$ cat src/rtl/rf_wb_arbiter.sv
// rtl/rf_wb_arbiter.sv - register-file write-port controller: zero-clear then round-robin writeback arbitration
// Optional: define RF_WB_ZERO_GUARD_EN to keep r0 hardwired to zero outside INIT.
module rf_wb_arbiter #(
  parameter int NUM_REQ = 3,
  parameter int ADDR_W  = 6,
  parameter int DATA_W  = 32
) (
  input  logic                      clk,
  input  logic                      reset_n,
  input  logic [NUM_REQ-1:0]        req_valid,
  input  logic [NUM_REQ*ADDR_W-1:0] req_addr,
  input  logic [NUM_REQ*DATA_W-1:0] req_data,
  output logic [NUM_REQ-1:0]        req_ready,
  input  logic                      soft_clear,
  input  logic                      rf_stall,
  output logic                      rf_write_en,
  output logic [ADDR_W-1:0]         rf_waddr,
  output logic [DATA_W-1:0]         rf_wdata,
  output logic                      init_done
);
  localparam int PTR_W = (NUM_REQ > 1) ? $clog2(NUM_REQ) : 1;
  localparam logic [ADDR_W-1:0] LAST_ADDR = {ADDR_W{1'b1}};

  typedef enum logic {S_INIT, S_RUN} state_t;
  state_t state, state_nxt;

  logic [ADDR_W-1:0]  clr_cnt;
  logic [PTR_W-1:0]   rr_ptr;
  logic               out_valid;
  logic [ADDR_W-1:0]  out_addr;
  logic [DATA_W-1:0]  out_data;
  logic               clr_pend;

  logic [NUM_REQ-1:0] grant;
  logic [PTR_W-1:0]   grant_idx;
  logic               found;
  int unsigned        idx;
  logic               can_accept;
  logic               accept;
  logic               retire;
  logic               load_ok;
  logic [ADDR_W-1:0]  sel_addr;
  logic [DATA_W-1:0]  sel_data;
  logic [PTR_W-1:0]   next_ptr;

  // Round-robin search starting at rr_ptr, wrapping at NUM_REQ
  always_comb begin
    grant     = '0;
    grant_idx = '0;
    found     = 1'b0;
    idx       = 0;
    for (int k = 0; k < NUM_REQ; k++) begin
      idx = (int'(rr_ptr) + k) % NUM_REQ;
      if (!found && req_valid[idx]) begin
        found      = 1'b1;
        grant[idx] = 1'b1;
        grant_idx  = PTR_W'(idx);
      end
    end
  end

  assign can_accept = ~out_valid | ~rf_stall;
  assign accept     = |req_ready;
  assign retire     = (state == S_RUN) & out_valid & ~rf_stall;
  assign sel_addr   = req_addr[grant_idx*ADDR_W +: ADDR_W];
  assign sel_data   = req_data[grant_idx*DATA_W +: DATA_W];
  assign next_ptr   = (grant_idx == PTR_W'(NUM_REQ - 1)) ? '0 : grant_idx + 1'b1;

`ifdef RF_WB_ZERO_GUARD_EN
  assign load_ok = (sel_addr != '0);
`else
  assign load_ok = 1'b1;
`endif

  always_ff @(posedge clk or negedge reset_n) begin
    if (!reset_n) state <= S_INIT;
    else          state <= state_nxt;
  end

  always_comb begin
    state_nxt = state;
    case (state)
      S_INIT:  if (!rf_stall && clr_cnt == LAST_ADDR) state_nxt = S_RUN;
      S_RUN:   if (clr_pend && !out_valid)           state_nxt = S_INIT;
      default: state_nxt = S_INIT;
    endcase
  end

  // Write enable is gated by reset_n so the port is quiet while reset is held
  always_comb begin
    req_ready   = '0;
    rf_write_en = 1'b0;
    rf_waddr    = '0;
    rf_wdata    = '0;
    init_done   = 1'b0;
    case (state)
      S_INIT: begin
        rf_write_en = reset_n & ~rf_stall;
        rf_waddr    = clr_cnt;
      end
      S_RUN: begin
        init_done   = 1'b1;
        req_ready   = grant & {NUM_REQ{can_accept & ~clr_pend}};
        rf_write_en = out_valid & ~rf_stall;
        rf_waddr    = out_addr;
        rf_wdata    = out_data;
      end
      default: ;
    endcase
  end

  always_ff @(posedge clk or negedge reset_n) begin
    if (!reset_n) begin
      clr_cnt   <= '0;
      rr_ptr    <= '0;
      out_valid <= 1'b0;
      out_addr  <= '0;
      out_data  <= '0;
      clr_pend  <= 1'b0;
    end else if (state == S_INIT) begin
      if (!rf_stall) clr_cnt <= clr_cnt + 1'b1;
    end else begin
      if (retire) out_valid <= 1'b0;
      if (accept) begin
        out_valid <= load_ok;
        out_addr  <= sel_addr;
        out_data  <= sel_data;
        rr_ptr    <= next_ptr;
      end
      if (soft_clear) clr_pend <= 1'b1;
      if (clr_pend && !out_valid) clr_pend <= 1'b0;
    end
  end
endmodule

$ cat config.mk
export PLATFORM = asap7
export DESIGN_NAME = rf_wb_arbiter
export DESIGN_NICKNAME = d
export VERILOG_FILES = /design/src/rtl/rf_wb_arbiter.sv
export SDC_FILE = /design/constraint.sdc
export NUM_CORES = 1
export LEC_CHECK = 0
export ABC_AREA = 1
export BUFFER_PORTS_ARGS = -buffer_cell BUFx2_ASAP7_75t_R
export CAP_MARGIN = 20
export CORE_ASPECT_RATIO = 1.5
export CORE_UTILIZATION = 50
export CORNER = BC
export CTS_CLUSTER_DIAMETER = 15
export CTS_CLUSTER_SIZE = 24
export DETAILED_ROUTE_END_ITERATION = 6
export PLACE_DENSITY = 0.76
export SLEW_MARGIN = 20
export SYNTH_ARGS = -nofsm -noshare
export SYNTH_HDL_FRONTEND = slang
export SYNTH_SLANG_ARGS = --single-unit
$ cat constraint.sdc
# times in ps, capacitances in fF
create_clock -name clk -period 260 [get_ports clk]
set_input_delay 39 -clock clk [delete_from_list [all_inputs] [get_ports clk]]
set_output_delay 39 -clock clk [all_outputs]
set_load 1 [all_outputs]
Word level (Yosys, flattened, before mapping) --
Cells that the tools add are included.
Cells by class: add/sub/neg operators 4, $mul 1, div/mod/pow operators 3, order comparisons 6, eq/ne operators 2, shift operators 2, muxes and demuxes 33, bitwise gates (word level) 13, reduce and logical (&&, ||, !) cells 18
Operators with widths (count):
- 32-bit by 1-bit greater-or-equal comparator with 1-bit output (second input constant) | 3
- 32-bit by 3-bit less-than comparator with 1-bit output (second input constant) | 3
- 96-bit by 8-bit variable part select with 32-bit output | 1
- 32-bit by 3-bit remainder unit with 32-bit output (second input constant) | 2
- 3-bit by 3-bit remainder unit with 32-bit output (second input constant) | 1
- 32-bit 2-to-1 mux | 1
- 18-bit by 6-bit variable part select with 6-bit output | 1
- 1-bit 2-to-1 mux | 15
- 3-bit 2-to-1 mux | 4
- 6-bit case mux with 2 select lines | 1
- 2-bit 2-to-1 mux | 4
- 2-bit AND reduction | 4
- 1-bit logical AND | 7
- 6-bit by 1-bit adder with 6-bit output (second input constant) | 1
- 1-bit binary-select mux with 2-bit select | 3
- 1-bit demux with 2-bit select | 3
- 6-bit == test (second input constant) | 1
- 3-bit OR | 2
- 1-bit bitwise AND | 5
- 1-bit zero test | 4
- 2-bit by 2-bit multiplier with 4-bit output (second input constant) | 1
- 1-bit NOT | 4
- 1-bit case mux with 2 select lines | 2
- 2-bit nonzero test | 2
- other kinds (7) | 7
Word-level totals: register bits 49, input port bits 121, output and inout port bits 43, word-level logic and storage cells 89

Longest topological paths before layout --
Gate-level depths: netlist of the first run.
word-level depth 15, gate-level depth with buffers 14, gate-level depth less buffers 11

Worst setup path after synthesis of the first run --
OpenSTA, ideal clock, no wires.
kind register to output, from reg rr_ptr[1], to out req_ready[2], arrival 212.4 ps, data required time 221.0 ps, path slack 8.6 ps, stages on the path, launching flop included 12, path buffers 3, cell sequence DFFASRHQNx1 -> BUFx6f -> XOR2x2 -> NOR2x1 -> INVx1 -> NAND2x1 -> NOR2x2 -> NAND2x2 -> NAND3x2 -> BUFx6f -> BUFx3 -> AND2x2
On the way: longest elaborated chain between the ends 12, elaborated cells on any way between the ends 39, classes of those cells add/sub (2); div (3); order compare (6); mux (18); bitwise (3); reduce/logical (7)
Ends and longest elaborated chain:
- start, declared | line 28 | logic [PTR_W-1:0] rr_ptr;
- start signal, assigned | line 128 | rr_ptr <= next_ptr;
- 2-bit by 1-bit adder with 3-bit output or 3-bit by 3-bit remainder unit with 32-bit output (tied branches) | line 53 | idx = (int'(rr_ptr) + k) % NUM_REQ;
- 32-bit by 3-bit remainder unit with 32-bit output (tied with other cells) | line 53
- 32-bit by 1-bit greater-or-equal comparator with 1-bit output (implied by the code) (tied with other cells) | line 56 | grant[idx] = 1'b1;
- 1-bit logical AND (implied by the code) (tied with other cells) | line 56
- 1-bit 2-to-1 mux (implied by the code) (tied with other cells) | line 56
- 1-bit demux with 2-bit select (tied with other cells) | line 56
- 3-bit OR (no line) or 1-bit 2-to-1 mux (tied branches)
- 3-bit 2-to-1 mux or 1-bit zero test (tied branches) | line 54 | if (!found && req_valid[idx]) begin
- 3-bit OR (no line) or 1-bit logical AND (tied branches)
- 3-bit 2-to-1 mux (*) | line 54
- 3-bit bitwise AND (*) | line 103 | req_ready = grant & {NUM_REQ{can_accept & ~clr_pend}};
- 3-bit 2-to-1 mux (*) | line 96 | case (state)
- end, declared | line 13 | output logic [NUM_REQ-1:0] req_ready,
Every way passes the cells marked *; elsewhere a longest branch is shown, timed or not. The select of a mux whose other input is x is not followed.

Final worst setup path of the first run --
from reg rr_ptr[0], to out req_ready[0]
The elaborated chain is that of the path after synthesis.

==> summary by stage, run 1 <==
Finish
The filler cell count is 692. The number of nets in the finished design is 851. The finished cells cover 84.5 sq um. Leaving out fill and tap cells, the most frequent cell in the layout is BUFx2_ASAP7_75t_R. Of the cells placed in the final design, the portion with a size suffix greater than 1 is 38.9%. Relative to the synthesized area, the layout overhead comes to 32.1%. The library cells used most frequently in the layout, excluding fill and tap cells, are 162 x BUFx2_ASAP7_75t_R, 116 x AOI21x1_ASAP7_75t_R, 93 x INVx1_ASAP7_75t_R, 49 x DFFASRHQNx1_ASAP7_75t_R, 49 x TIEHIx1_ASAP7_75t_R. The number of antenna diodes in the final layout is 0.

Synthesis
The complex-gate fraction of the synthesized area is 30.7%. The total of flip-flops plus latches after synthesis is 49. The area share of fa/ha/maj cells after synthesis is 0%. The largest total area in the synthesized netlist belongs to DFFASRHQNx1_ASAP7_75t_R. Yosys attributes the largest share of cell area to DFFASRHQNx1_ASAP7_75t_R 29%, AOI21x1_ASAP7_75t_R 21%, NOR3x1_ASAP7_75t_R 9.8%. Sequential elements use 29.0% of the synthesized area. In this run the cell area of the synthesized design comes to 64.0 sq um. The post-synthesis cell type count is 30. In this run the biggest area consumer among cell types represents 29.0% of the synthesized area. The dominant combinational cell family by area after synthesis is compound AO/OA/AOI/OAI gates. The xor and xnor fraction of the mapped netlist area is 1.50%. For this run, the number of Yosys warnings is 1.

The post-synthesis simple-gate area fraction is 26.1%. A synthesized cell averages 0.124 sq um. The synthesized netlist cell count is 516.

Die
The die span in x is 11.2 um. The floorplan has 51 rows. The placeable core region is 126 sq um. The vertical die dimension is 15.9 um. The boundary pin count is 164. The effective utilization at floorplan is 50.6%. The die covers 178 sq um.

Power and ir drop
IR analysis of the VDD net gives a maximum drop of 10,300 uV. Per report_power, the combinational group accounts for 68.1% of the total. For this design the static power due to leakage is 44.8 nW. The net switching power is 0.00115 W. The internal power of the cells totals 0.00130 W.

The proportion of total power due to net switching is 46.9%. The sequential cell fraction of total power is 25.2%. The clock power share is 6.7%. The power per unit of standard cell area is 29,000 nW/um^2.

STA
Clock skew on the completed layout was measured at 2.74 ps. The worst pin sits at a relative slew slack of 61.9%. Setup repair after global routing could not meet its margin everywhere. For the pin with the worst max-slew slack, the measured transition is 122 ps. Setup violations remaining at the end of the flow were counted as 3.

The worst hold slack is 6.84 ps. Of the available clock period, the critical path in the final layout requires 106%. The number of slew-limit violations in the final report came to 0. The count of final hold-check violations is 0.

The worst path in the final design needs a cycle of 276 ps, including I/O delays and setup. In the post-route analysis, the smallest setup slack over all paths is -15.5 ps. Derived from the worst setup path, the maximum achievable clock frequency is 3630 MHz.

Placement
The half-perimeter wire length of the detailed placement result is 1230 um. In this run the tool buffered the top-level ports with 163 buffer cells. The total placed instance area is 80.0 sq um.

The placer congestion estimate is 0.570.

GRT
In the global route stage, M4 resource usage came out at 3.03%. Global routing used 25.7% of the available M3 tracks. The busiest layer in global routing is M3. The total overflow left after global routing is 0. The M2 layer usage reported by global route is 20.4%. Entering global routing, the biggest net connects 50 pins.

The global routing usage summed across all routing layers is 11.2%. The via count of the first global-routing pass came to 5,522. The first-pass GRT wire length is 2520 um.

Routing
The number of detailed-routing iterations run before antenna repair is 4. In the routed layout, each cell is associated on average with a via count of 6.27. The detailed-route DRC error count is 0. The total via count in the routed design is 5,227.

Dividing the detail-routed wire length by the instance count gives 1.89 um. The final layout contains routed wiring with a total length of 1580 um. Once detail routing completed, the nets flagged for antenna violations numbered 0. For this block, the initial DRC count from the detailed router was 117.

CTS
The cell at the root of the clock tree is BUFx4_ASAP7_75t_R. In this run the deepest clock path goes through 2 buffers. After clock tree synthesis, the clock-pin slew on the worst setup and hold paths is 21 ps. The clock tree synthesis step divided the H-tree into 2 levels. After clock tree synthesis, the flow added hold-fix buffers numbering 0. TritonCTS created 5 clock buffers. The clock drives 49 sinks. TritonCTS built the clock tree. The insertion delay of the later-clocked pin in the worst-skew pair is 44 ps.

Critical path
In this run the worst setup path begins at rr_ptr[0]. Walking the worst path, the cells encountered are BUFx3, NAND3x2, NAND2x1, INVx1, NAND2x1, NOR2x2, AO221x1, AND2x2, BUFx3. The worst setup path is of the reg2out kind.

The critical path data arrival time is 237 ps. Along the worst path, the maximum fanout reaches 4. Among all stages on the critical path, the largest delay is contributed by DFFASRHQNx1_ASAP7_75t_R. The startpoint identified for the worst register-to-register timing path is rr_ptr[1]. For this run, the slowest stage of the critical path takes 58 ps. The worst setup path is launched from a register. The data required time of the worst path is 221 ps. The kind of capture point of the worst setup path is an output port.

Status
The run finished, with violations left. The final reports fail on negative setup slack.

Hold path
The worst hold path belongs to the class in2reg. The startpoint identified for the worst hold timing path is req_addr[12].

Job
The count of maximum capacitance violations is 0.
-- layer usage --
metal,routed length (um),vias up
M7,0,-
M6,0,0
M5,125,0
M4,156,108
M3,854,345
M2,439,2770
M1,-,2004
-- critical path: cells and delay by family (launching register included) --
family | cells | cell delay (ps)
AO/OA/AOI/OAI | 1 | 26
buffers and inverters | 3 | 44
flip-flops | 1 | 58
AND/OR/NAND/NOR | 5 | 62
-- cell usage after synthesis --
cell type,count
AND3x1_ASAP7_75t_R,2
XOR2x2_ASAP7_75t_R,6
OR3x1_ASAP7_75t_R,1
AND2x2_ASAP7_75t_R,41
OA211x2_ASAP7_75t_R,1
NAND3x1_ASAP7_75t_R,2
AOI21x1_ASAP7_75t_R,116
AO21x1_ASAP7_75t_R,10
NOR2x2_ASAP7_75t_R,1
OAI21x1_ASAP7_75t_R,40
NAND3x2_ASAP7_75t_R,1
AND5x1_ASAP7_75t_R,2
NAND2x2_ASAP7_75t_R,1
NOR3x1_ASAP7_75t_R,39
TIEHIx1_ASAP7_75t_R,1
NOR2x1_ASAP7_75t_R,49
OR5x1_ASAP7_75t_R,1
BUFx3_ASAP7_75t_R,6
NAND2x1_ASAP7_75t_R,12
BUFx6f_ASAP7_75t_R,4
BUFx12f_ASAP7_75t_R,2
AO221x1_ASAP7_75t_R,1
BUFx2_ASAP7_75t_R,25
INVx2_ASAP7_75t_R,2
AO32x1_ASAP7_75t_R,1
DFFASRHQNx1_ASAP7_75t_R,49
INVx3_ASAP7_75t_R,2
OA21x2_ASAP7_75t_R,2
BUFx4f_ASAP7_75t_R,2
INVx1_ASAP7_75t_R,94
-- logic make-up (layout without fill, tap and decap cells) --
group	Yosys count	in the layout
AO/OA/AOI/OAI	171	171
AND/OR/NAND/NOR	152	152
buffers and inverters	137	304
flip-flops	49	49
XOR/XNOR	6	6
other	1	49
-- through the flow --
step	utilization [%]	setup slack (ps)	setup TNS (ps)	total power [W]	std cells
floorplan	-	8.63	0	0.00191	564
global placement	63.3	15.0	0	0.00214	812
detailed placement	63.3	8.59	0	0.00216	812
CTS	65.0	-13.8	-35.7	0.00237	831
global route	66.9	-25.4	-80.3	0.00254	833
finish	66.9	-15.5	-42.1	0.00245	833
-- state kept, by name (all words and copies together), names as in the netlist --
signal     flops
rr_ptr         2
out_data      32
out_valid      1
clr_pend       1
out_addr       6
clr_cnt        6
state          1
-- power groups by stage --
stage	combinational (W)	sequential [W]	clock [W]
CTS	0.00159	0.000618	0.000165
detailed placement	0.00153	0.000628	0
floorplan	0.00130	0.000608	0
global route	0.00174	0.000626	0.000173
global placement	0.00151	0.000626	0
finish	0.00167	0.000618	0.000165
-- path summary, 6_finish.rpt --
check	cells past startpoint	endpoint	slack, ps
worst max-delay path	9	req_ready[0]	-16
worst min-delay path	3	out_addr[0]	7
worst max register to register	13	out_data[3]	3
worst min register to register	1	out_valid	44
max in group asynchronous	2	out_data[5]	209
min in group asynchronous	2	out_data[18]	21
-- area by class of cell --
cell class / count / area, sq um / area share, %
Tie cell: 49 / 2.14 / 2.54
Clock buffer: 7 / 0.758 / 0.897
Clock inverter: 1 / 0.0729 / 0.0863
Tap cell: 102 / 2.97 / 3.52
Multi-Input combinational cell: 329 / 39.8 / 47.0
Inverter: 98 / 4.39 / 5.19
Timing Repair Buffer: 198 / 15.8 / 18.7
Sequential cell: 49 / 18.6 / 22.0
-- what timing repair did --
action	CTS	global route
pin swaps	11	5
endpoints found under the hold margin	0	0
setup buffers	11	2
resized for setup	6	20
endpoints found under the setup margin	3	41
(Power assumes the default switching activity.)
==> run 2: changes to the inputs <==
- PLACE_DENSITY: 0.76 -> 0.88
==> run 2 against run 1 <==
The flow still finishes with violations (negative setup slack). Sequential share of layout area rose by 0.43 points. Clock skew up 0.099 ps. Worst hold slack better by 0.52 ps. Count of clock-buffer cells in the layout down 1. Sequential cell count stayed put. Register-to-register slack worse by 2 ps. Global-route usage about the same. Die area did not move. Largest power group unchanged. Highest routed layer unchanged.
==> summary by stage, run 2 (synthesized netlist as in run 1, its figures left out) <==
Status
The run finished, with violations left. The final reports fail on negative setup slack.

Placement
The half-perimeter wire length of the detailed placement result is 1270 um. After detailed placement, the total cell area comes to 80.0 sq um. The placer congestion estimate is 0.569. After detailed placement, the design holds a cell count of 812.

During placement, the flow inserted port buffers numbering 163.

Finish
The number of non-filler instances in the completed layout is 833. The library cell used most frequently in the layout, excluding fill and tap cells, is BUFx2_ASAP7_75t_R. Of the cells placed in the final design, the portion with a size suffix greater than 1 is 37.1%. Ranked by flip-flop count, first place goes to out_data. The register with the most flip-flops in the layout has 32 of them. The library cells used most frequently in the layout, excluding fill and tap cells, are 160 x BUFx2_ASAP7_75t_R, 116 x AOI21x1_ASAP7_75t_R, 93 x INVx1_ASAP7_75t_R, 49 x DFFASRHQNx1_ASAP7_75t_R, 49 x TIEHIx1_ASAP7_75t_R. The number of antenna repair diodes is 0. Measured on the finished design, the core utilization comes to 65.6%. The number of nets in the finished design is 851. The finished cells cover 82.9 sq um.

From synthesis to final layout, the design area changed by 29.6%. The largest registers in the layout are out_data: 32 flops, clr_cnt: 6 flops, out_addr: 6 flops.

STA
The pin slew with the least headroom to its limit is 135 ps. The worst-case setup margin in the final layout is -16.1 ps. The clock period minus worst slack is 276 ps. Setup repair after global routing could not meet its margin everywhere. The relative slew slack is 57.9%.

The worst path uses 106% of the clock period. The setup-violating endpoint count in the final report is 3. The count of final hold-check violations is 0. The number of slew-limit violations in the final report is 0.

The peak clock frequency supported by timing is 3620 MHz. The clock arrives with 2.83 ps of skew.

GRT
The pin count of the biggest net entering global routing is 50. The global routing usage summed across all routing layers is 11.2%. The first global-routing pass estimated 2540 um of wire. Summed over all layers, the global routing overflow is 0.

The via count of the first global-routing pass came to 5,505.

Power and ir drop
The cell-internal power is 0.00128 W. Per report_power, the clock group accounts for 7.0% of the total. The power per unit of standard cell area is 29,000 nW/um^2. Across the VDD grid, the largest voltage drop is 11,700 uV.

In this run, flip-flops and latches consume 25.8% of the power. Of the total power, the share spent switching nets is 46.9%. The analysis attributes to cell leakage a power of 44.0 nW.

Per report_power, the combinational group accounts for 67.3% of the total. Summed over all nets, the switching power comes to 0.00113 W.

Die
The die covers 178 sq um. The number of standard-cell rows in the floorplan is 51. The effective utilization at floorplan is 50.6%. The vertical die dimension is 15.9 um.

For this design the top-level I/O count stands at 164. In this run the standard cell core region covers 126 sq um. The floorplan step set the die width to 11.2 um.

Job
Max-cap violations in this run came to 0.

CTS
The cts-stage hold buffer count is 0. The clock tree from TritonCTS is built. The total clock buffers created by CTS is 5. The later pin in the worst-skew pair is clocked with a latency of 44 ps.

The cell at the root of the clock tree is BUFx4_ASAP7_75t_R. The H-tree level count is 2. Clock-pin slew was measured on the worst setup and hold paths at 22 ps. The maximum buffer depth of the clock tree is 2. The clock drives 49 sinks.

Hold path
The min-delay analysis places its worst path in the category in2reg.

Critical path
The register-to-register setup slack is 0.9 ps. STA puts the critical path data required time at 221 ps. The capturing instance or port of the critical path is req_ready[0]. STA classifies the critical path endpoint as an output port. STA classifies the critical path startpoint as a register. The worst register-to-register path begins at rr_ptr[1]. The category of the critical setup timing path is reg2out. The endpoint identified for the worst register-to-register timing path is out_data[21].

Tracing the worst setup path back leads to its startpoint at rr_ptr[1]. In this run the worst path has a maximum fanout of 3. The number of cells on the worst reg-to-reg path is 13. Data arrives at the worst endpoint at 237 ps.

Routing
The post-detailed-route via-to-cell ratio is 6.34. The number of detailed-routing iterations run before antenna repair is 4. For this block, the routed nets add up to 1610 um of wire. In this run, the number of DRC markers left after iteration 0 of detailed routing was 101.

The final route contains 5,280 vias. The detailed-route DRC error count is 0. The count of nets left with antenna violations once routing finished came out at 0.

The average detailed-routed wire length per instance is 1.93 um.
-- run 2: cell count changes in the layout (fill, tap and decap cells not counted), sizes merged --
| cell | change |
|---|---|
| INV | +1 |
| BUF | -1 |
-- run 2: through the flow --
step | hold WS (ps) | TNS [ps] | setup WS (ps) | total power, W
after detailed placement | 45.1 | 0 | 9.69 | 0.00216
after global routing | 5.78 | -54.1 | -21.7 | 0.00248
after global placement | 43.6 | 0 | 16.1 | 0.00213
after floorplan | 22.1 | 0 | 8.63 | 0.00191
final | 7.35 | -34.3 | -16.1 | 0.00240
after CTS | 6.84 | -35.2 | -15.4 | 0.00236
-- run 2: how the worst min path moves through the flow --
stage                       from      endpoint  slack, ps  cells after the start
floorplan                reset_n    clr_cnt[0]         22                      0
global placement       out_valid     out_valid         44                      1
detailed placement     out_valid     out_valid         45                      1
CTS                 req_data[74]  out_data[10]          7                      3
global route        req_data[90]  out_data[26]          6                      3
finish              req_data[81]  out_data[17]          7                      3
-- run 2: repair_timing --
action / 4_1_cts / 5_1_grt
gates resized for setup: 10 / 10
setup buffers: 7 / 6
pin swaps: 7 / 10
setup endpoints to repair: 3 / 15
cloned: 0 / 0
-- run 2: layer usage --
metal  routed length [um]  share of wire [%]  track usage (%)  vias up
M1                      -                  -                -     2015
M2                    447                 28             20.4     2760
M3                    871                 54             25.6      365
M4                    140                8.7             2.55      140
M5                    145                9.0             5.58        0
M6                      0                  0                0        0
M7                      0                  0                0        -
-- run 2: layout make-up --
class                   count  area (sq um)
clock inverters             2         0.160
well taps                 102          2.97
multi-input cells         329          38.0
flip-flops and latches     49          18.6
tie cells                  49          2.14
clock buffers               6         0.685
fillers                   662          43.5
repair buffers            198          15.9
inverters                  98          4.42
-- run 2: critical path, stage by stage, from the launching register on --
cell and delay, ps:
DFFASRHQNx1_ASAP7_75t_R 55, BUFx3_ASAP7_75t_R 24, NAND3x2_ASAP7_75t_R 10, NAND2x1_ASAP7_75t_R 13, INVx1_ASAP7_75t_R 8, NAND2x1_ASAP7_75t_R 12
NOR2x2_ASAP7_75t_R 12, AO221x1_ASAP7_75t_R 26, AND2x2_ASAP7_75t_R 17, BUFx3_ASAP7_75t_R 12
-- run 2: power by group through the flow --
stage / sequential [W] / clock [W] / combinational [W]
finish: 0.000619 / 0.000167 / 0.00162
global route: 0.000627 / 0.000174 / 0.00168
CTS: 0.000619 / 0.000168 / 0.00158
detailed placement: 0.000629 / 0 / 0.00154
global placement: 0.000626 / 0 / 0.00151
floorplan: 0.000608 / 0 / 0.00130
==> run 3: changes to the inputs <==
- CELL_PAD_IN_SITES_DETAIL_PLACEMENT: not set -> 1
- CELL_PAD_IN_SITES_GLOBAL_PLACEMENT: not set -> 1
- CORE_UTILIZATION: 50 -> 40
- PLACE_DENSITY: 0.88 -> 0.92
==> run 3 against run 2 <==
The flow still finishes with violations (negative setup slack). Total power up 4.4%. Die area up 21%. Count of clock-buffer cells in the layout down 1. Clock power down 7%. Via count up 0.51%. Sequential share of layout area down 0.45 points. Register-to-register slack about the same. Routed wire length up 11%. Combinational power up 7%. Cell area up 2.0%. Clock skew up 0.40 ps. Critical path type unchanged. Critical endpoint unchanged. Largest power group unchanged.
==> summary by stage, run 3 (synthesized netlist as in run 1, its figures left out) <==
STA
The pin slew with the least headroom to its limit is 129 ps. The fraction of the cycle the final worst path needs is 109%. The peak clock frequency supported by timing is 3530 MHz. The relative slew slack is 59.6%.

Between clock sinks in the finished design, the worst skew comes to 3.24 ps. Adding up every negative setup slack in the final design gives -57.0 ps. Hold is met by 5.96 ps. The number of slew-limit violations in the final report was 0. The setup-violating endpoint count in the final report is 3.

The count of final hold-check violations came to 0. The worst-case setup margin in the final layout is -23.2 ps. The clock period minus worst slack is 283 ps. Setup repair after global routing could not meet its margin everywhere.

Finish
The number of nets in the finished design is 856. The filler cell count is 1,197. Leaving out fill and tap cells, the most frequent cell in the layout is BUFx2_ASAP7_75t_R. The relative area change from synthesis to final layout is 32.2%. The final core utilization is 53.6%.

In the final layout, the registers with the most flip-flops are out_data: 32 flops, clr_cnt: 6 flops, out_addr: 6 flops. The register with the most flip-flops in the layout has 32 of them. The share of post-route cells with drive strength above 1 is 37.9%. The top cell types in the final layout, fill and taps aside, are 160 x BUFx2_ASAP7_75t_R, 116 x AOI21x1_ASAP7_75t_R, 93 x INVx1_ASAP7_75t_R, 49 x DFFASRHQNx1_ASAP7_75t_R, 49 x TIEHIx1_ASAP7_75t_R. 0 antenna diodes ended up in the layout. The register containing the most flip-flops in the final layout is out_data.

Status
The flow ran to the end, but the final reports show violations. The final reports fail on negative setup slack.

Die
The floorplan has 57 rows. The effective utilization at floorplan is 40.5%. The boundary pin count is 164. The total die area is 216 sq um. Measured along the y axis, the die boundary spans 17.5 um. The total area inside the core boundary comes to 158 sq um. The die span in x is 12.3 um.

Power and ir drop
The net switching power is 0.00118 W. Total power for the finished layout comes to 0.00251 W. For this design the ratio of total power to cell area is 29,700 nW/um^2. The clock power share is 6.2%. Sequential cells account for 24.7% of the total power. The combinational fraction of design power is 69.1%. Of the total power, the share spent switching nets is 46.8%.

VDD sags by at most 11,300 uV. The cell-internal power is 0.00133 W. The standby leakage power is 45.2 nW.

CTS
The clock sink count is 49. The cell sitting at the root of the clock tree is a BUFx4_ASAP7_75t_R. The H-tree was split into 2 levels.

In this run, CTS created clock tree buffers numbering 5. Clock-pin slew was measured on the worst setup and hold paths at 23 ps. The clock reaches the later pin of the worst-skew pair after 44 ps. The maximum buffer depth of the clock tree is 2. The clock tree from TritonCTS is built.

GRT
The global routing usage summed across all routing layers is 9.75%. After global routing the overflow that remains totals 0. The first-pass GRT wire length is 2680 um. Entering global routing, the biggest net connects 50 pins. The via count of the first global-routing pass is 5,687.

Critical path
STA puts the critical path data required time at 221 ps. The critical path data arrival time is 244 ps. In this design, the largest share of critical-path delay is due to flip-flops.

The maximum fanout along the worst path is 5. The cell type of the slowest stage on the worst timing path is DFFASRHQNx1_ASAP7_75t_R. The critical path contains buffers and inverters numbering 2 combined. For flop-to-flop paths, the worst setup slack is 2 ps. Traced cell by cell, the critical path runs through XOR2x2, NOR2x1, INVx1, NAND2x1, NOR2x2, AO221x1, AND2x2, BUFx3. For this run, the slowest stage of the critical path takes 61 ps.

The critical path in this run is classified as reg2out. The kind of capture point of the worst setup path is an output port. The critical path launch point type is a register.

Placement
The half-perimeter wire length of the detailed placement result is 1380 um. The congestion estimate from routability-driven global placement came to 0.566. Input and output buffers added on the ports amount to 163.

Job
The tool flagged a number of max-cap violations equal to 0.

Hold path
The path class of the tightest hold or removal check is in2reg.

Routing
In the detailed route, the total length drawn on M3 is 1020 um. The average detailed-routed wire length per instance is 2.10 um. The first detailed-routing pass ran for 4 iterations. In the routed layout, each cell is associated on average with a via count of 6.24. For this block, the routed nets add up to 1780 um of wire. The detailed-route DRC error count is 0. After detailed routing, the M4 layer carries 124 um of wire. The detailed router used layers up to and including M5.

The number of design-rule violations left by the first detailed-router iteration is 95. The remaining antenna violation count after routing is 0. For this block, wires on M2 add up to 512 um. The total via count in the routed design is 5,307.
-- run 3: changes by cell type in the layout (fill, tap and decap cells not counted) --
cell,before,now
BUFx12f_ASAP7_75t_R,1,5
NOR3x1_ASAP7_75t_R,39,35
NOR3x2_ASAP7_75t_R,0,4
BUFx3_ASAP7_75t_R,22,25
BUFx6f_ASAP7_75t_R,11,9
AND2x2_ASAP7_75t_R,40,41
AND2x4_ASAP7_75t_R,1,0
BUFx4_ASAP7_75t_R,6,7
BUFx4f_ASAP7_75t_R,3,2
BUFx8_ASAP7_75t_R,1,0
INVx5_ASAP7_75t_R,0,1
NAND2x1_ASAP7_75t_R,10,11
NAND2x2_ASAP7_75t_R,3,2
-- run 3: what timing repair did --
| item | CTS | global route |
|---|---|---|
| endpoints found under the hold margin | 0 | 0 |
| gates resized for setup | 8 | 36 |
| setup endpoints to repair | 12 | 44 |
| hold buffers | 0 | 0 |
| gates cloned | 0 | 4 |
| pin swaps | 9 | 18 |
| setup buffers | 10 | 7 |
-- run 3: power groups by stage --
stage | combinational [W] | sequential (W) | clock [W]
after global routing | 0.00181 | 0.000628 | 0.000165
after CTS | 0.00159 | 0.000620 | 0.000157
after floorplan | 0.00130 | 0.000608 | 0
after global placement | 0.00151 | 0.000626 | 0
final | 0.00173 | 0.000620 | 0.000155
after detailed placement | 0.00154 | 0.000630 | 0
-- run 3: stage by stage --
stage	cells	setup WS (ps)	area, sq um
6_report	850	-23.2	84.6
5_1_grt	850	-31.1	84.6
4_1_cts	840	-20.0	82.1
3_5_place_dp	822	0.878	80.0
3_3_place_gp	822	9.39	80.0
2_1_floorplan	564	8.63	66.1
-- run 3: area by class of cell --
type	instances	area, sq um	area share [%]
sequential	49	18.6	22.0
multi-input combinational	329	38.4	45.4
inverter	98	4.42	5.22
clock inverter	3	0.262	0.310
timing repair buffer	203	16.9	20.0
tie	49	2.14	2.53
clock buffer	5	0.510	0.603
tap	114	3.32	3.93
-- run 3: worst paths after layout --
kind | end | depth (start not counted) | startpoint
min in group asynchronous | out_data[18] | 2 | reset_n
max in group asynchronous | out_data[2] | 2 | reset_n
setup / recovery | req_ready[0] | 8 | rr_ptr[1]
hold reg to reg | out_valid | 1 | out_valid
setup reg to reg | out_data[19] | 12 | rr_ptr[1]
hold / removal | out_data[10] | 3 | req_data[74]
-- run 3: worst reg2reg max path, stage delays in order, from the launching register on --
cell and delay, ps:
DFFASRHQNx1_ASAP7_75t_R 61, XOR2x2_ASAP7_75t_R 39, NOR2x1_ASAP7_75t_R 14, INVx1_ASAP7_75t_R 11, NAND2x1_ASAP7_75t_R 11, NOR2x2_ASAP7_75t_R 13
BUFx3_ASAP7_75t_R 16, AOI21x1_ASAP7_75t_R 16, BUFx3_ASAP7_75t_R 21, BUFx12f_ASAP7_75t_R 14, AOI21x1_ASAP7_75t_R 12, OAI21x1_ASAP7_75t_R 10
AOI21x1_ASAP7_75t_R 10
-- run 3: routing by layer --
metal / vias up / track usage, %
M1: 2021 / -
M2: 2829 / 16.8
M3: 328 / 23.5
M4: 129 / 1.94
M5: 0 / 4.52
M6: 0 / 0
M7: - / 0
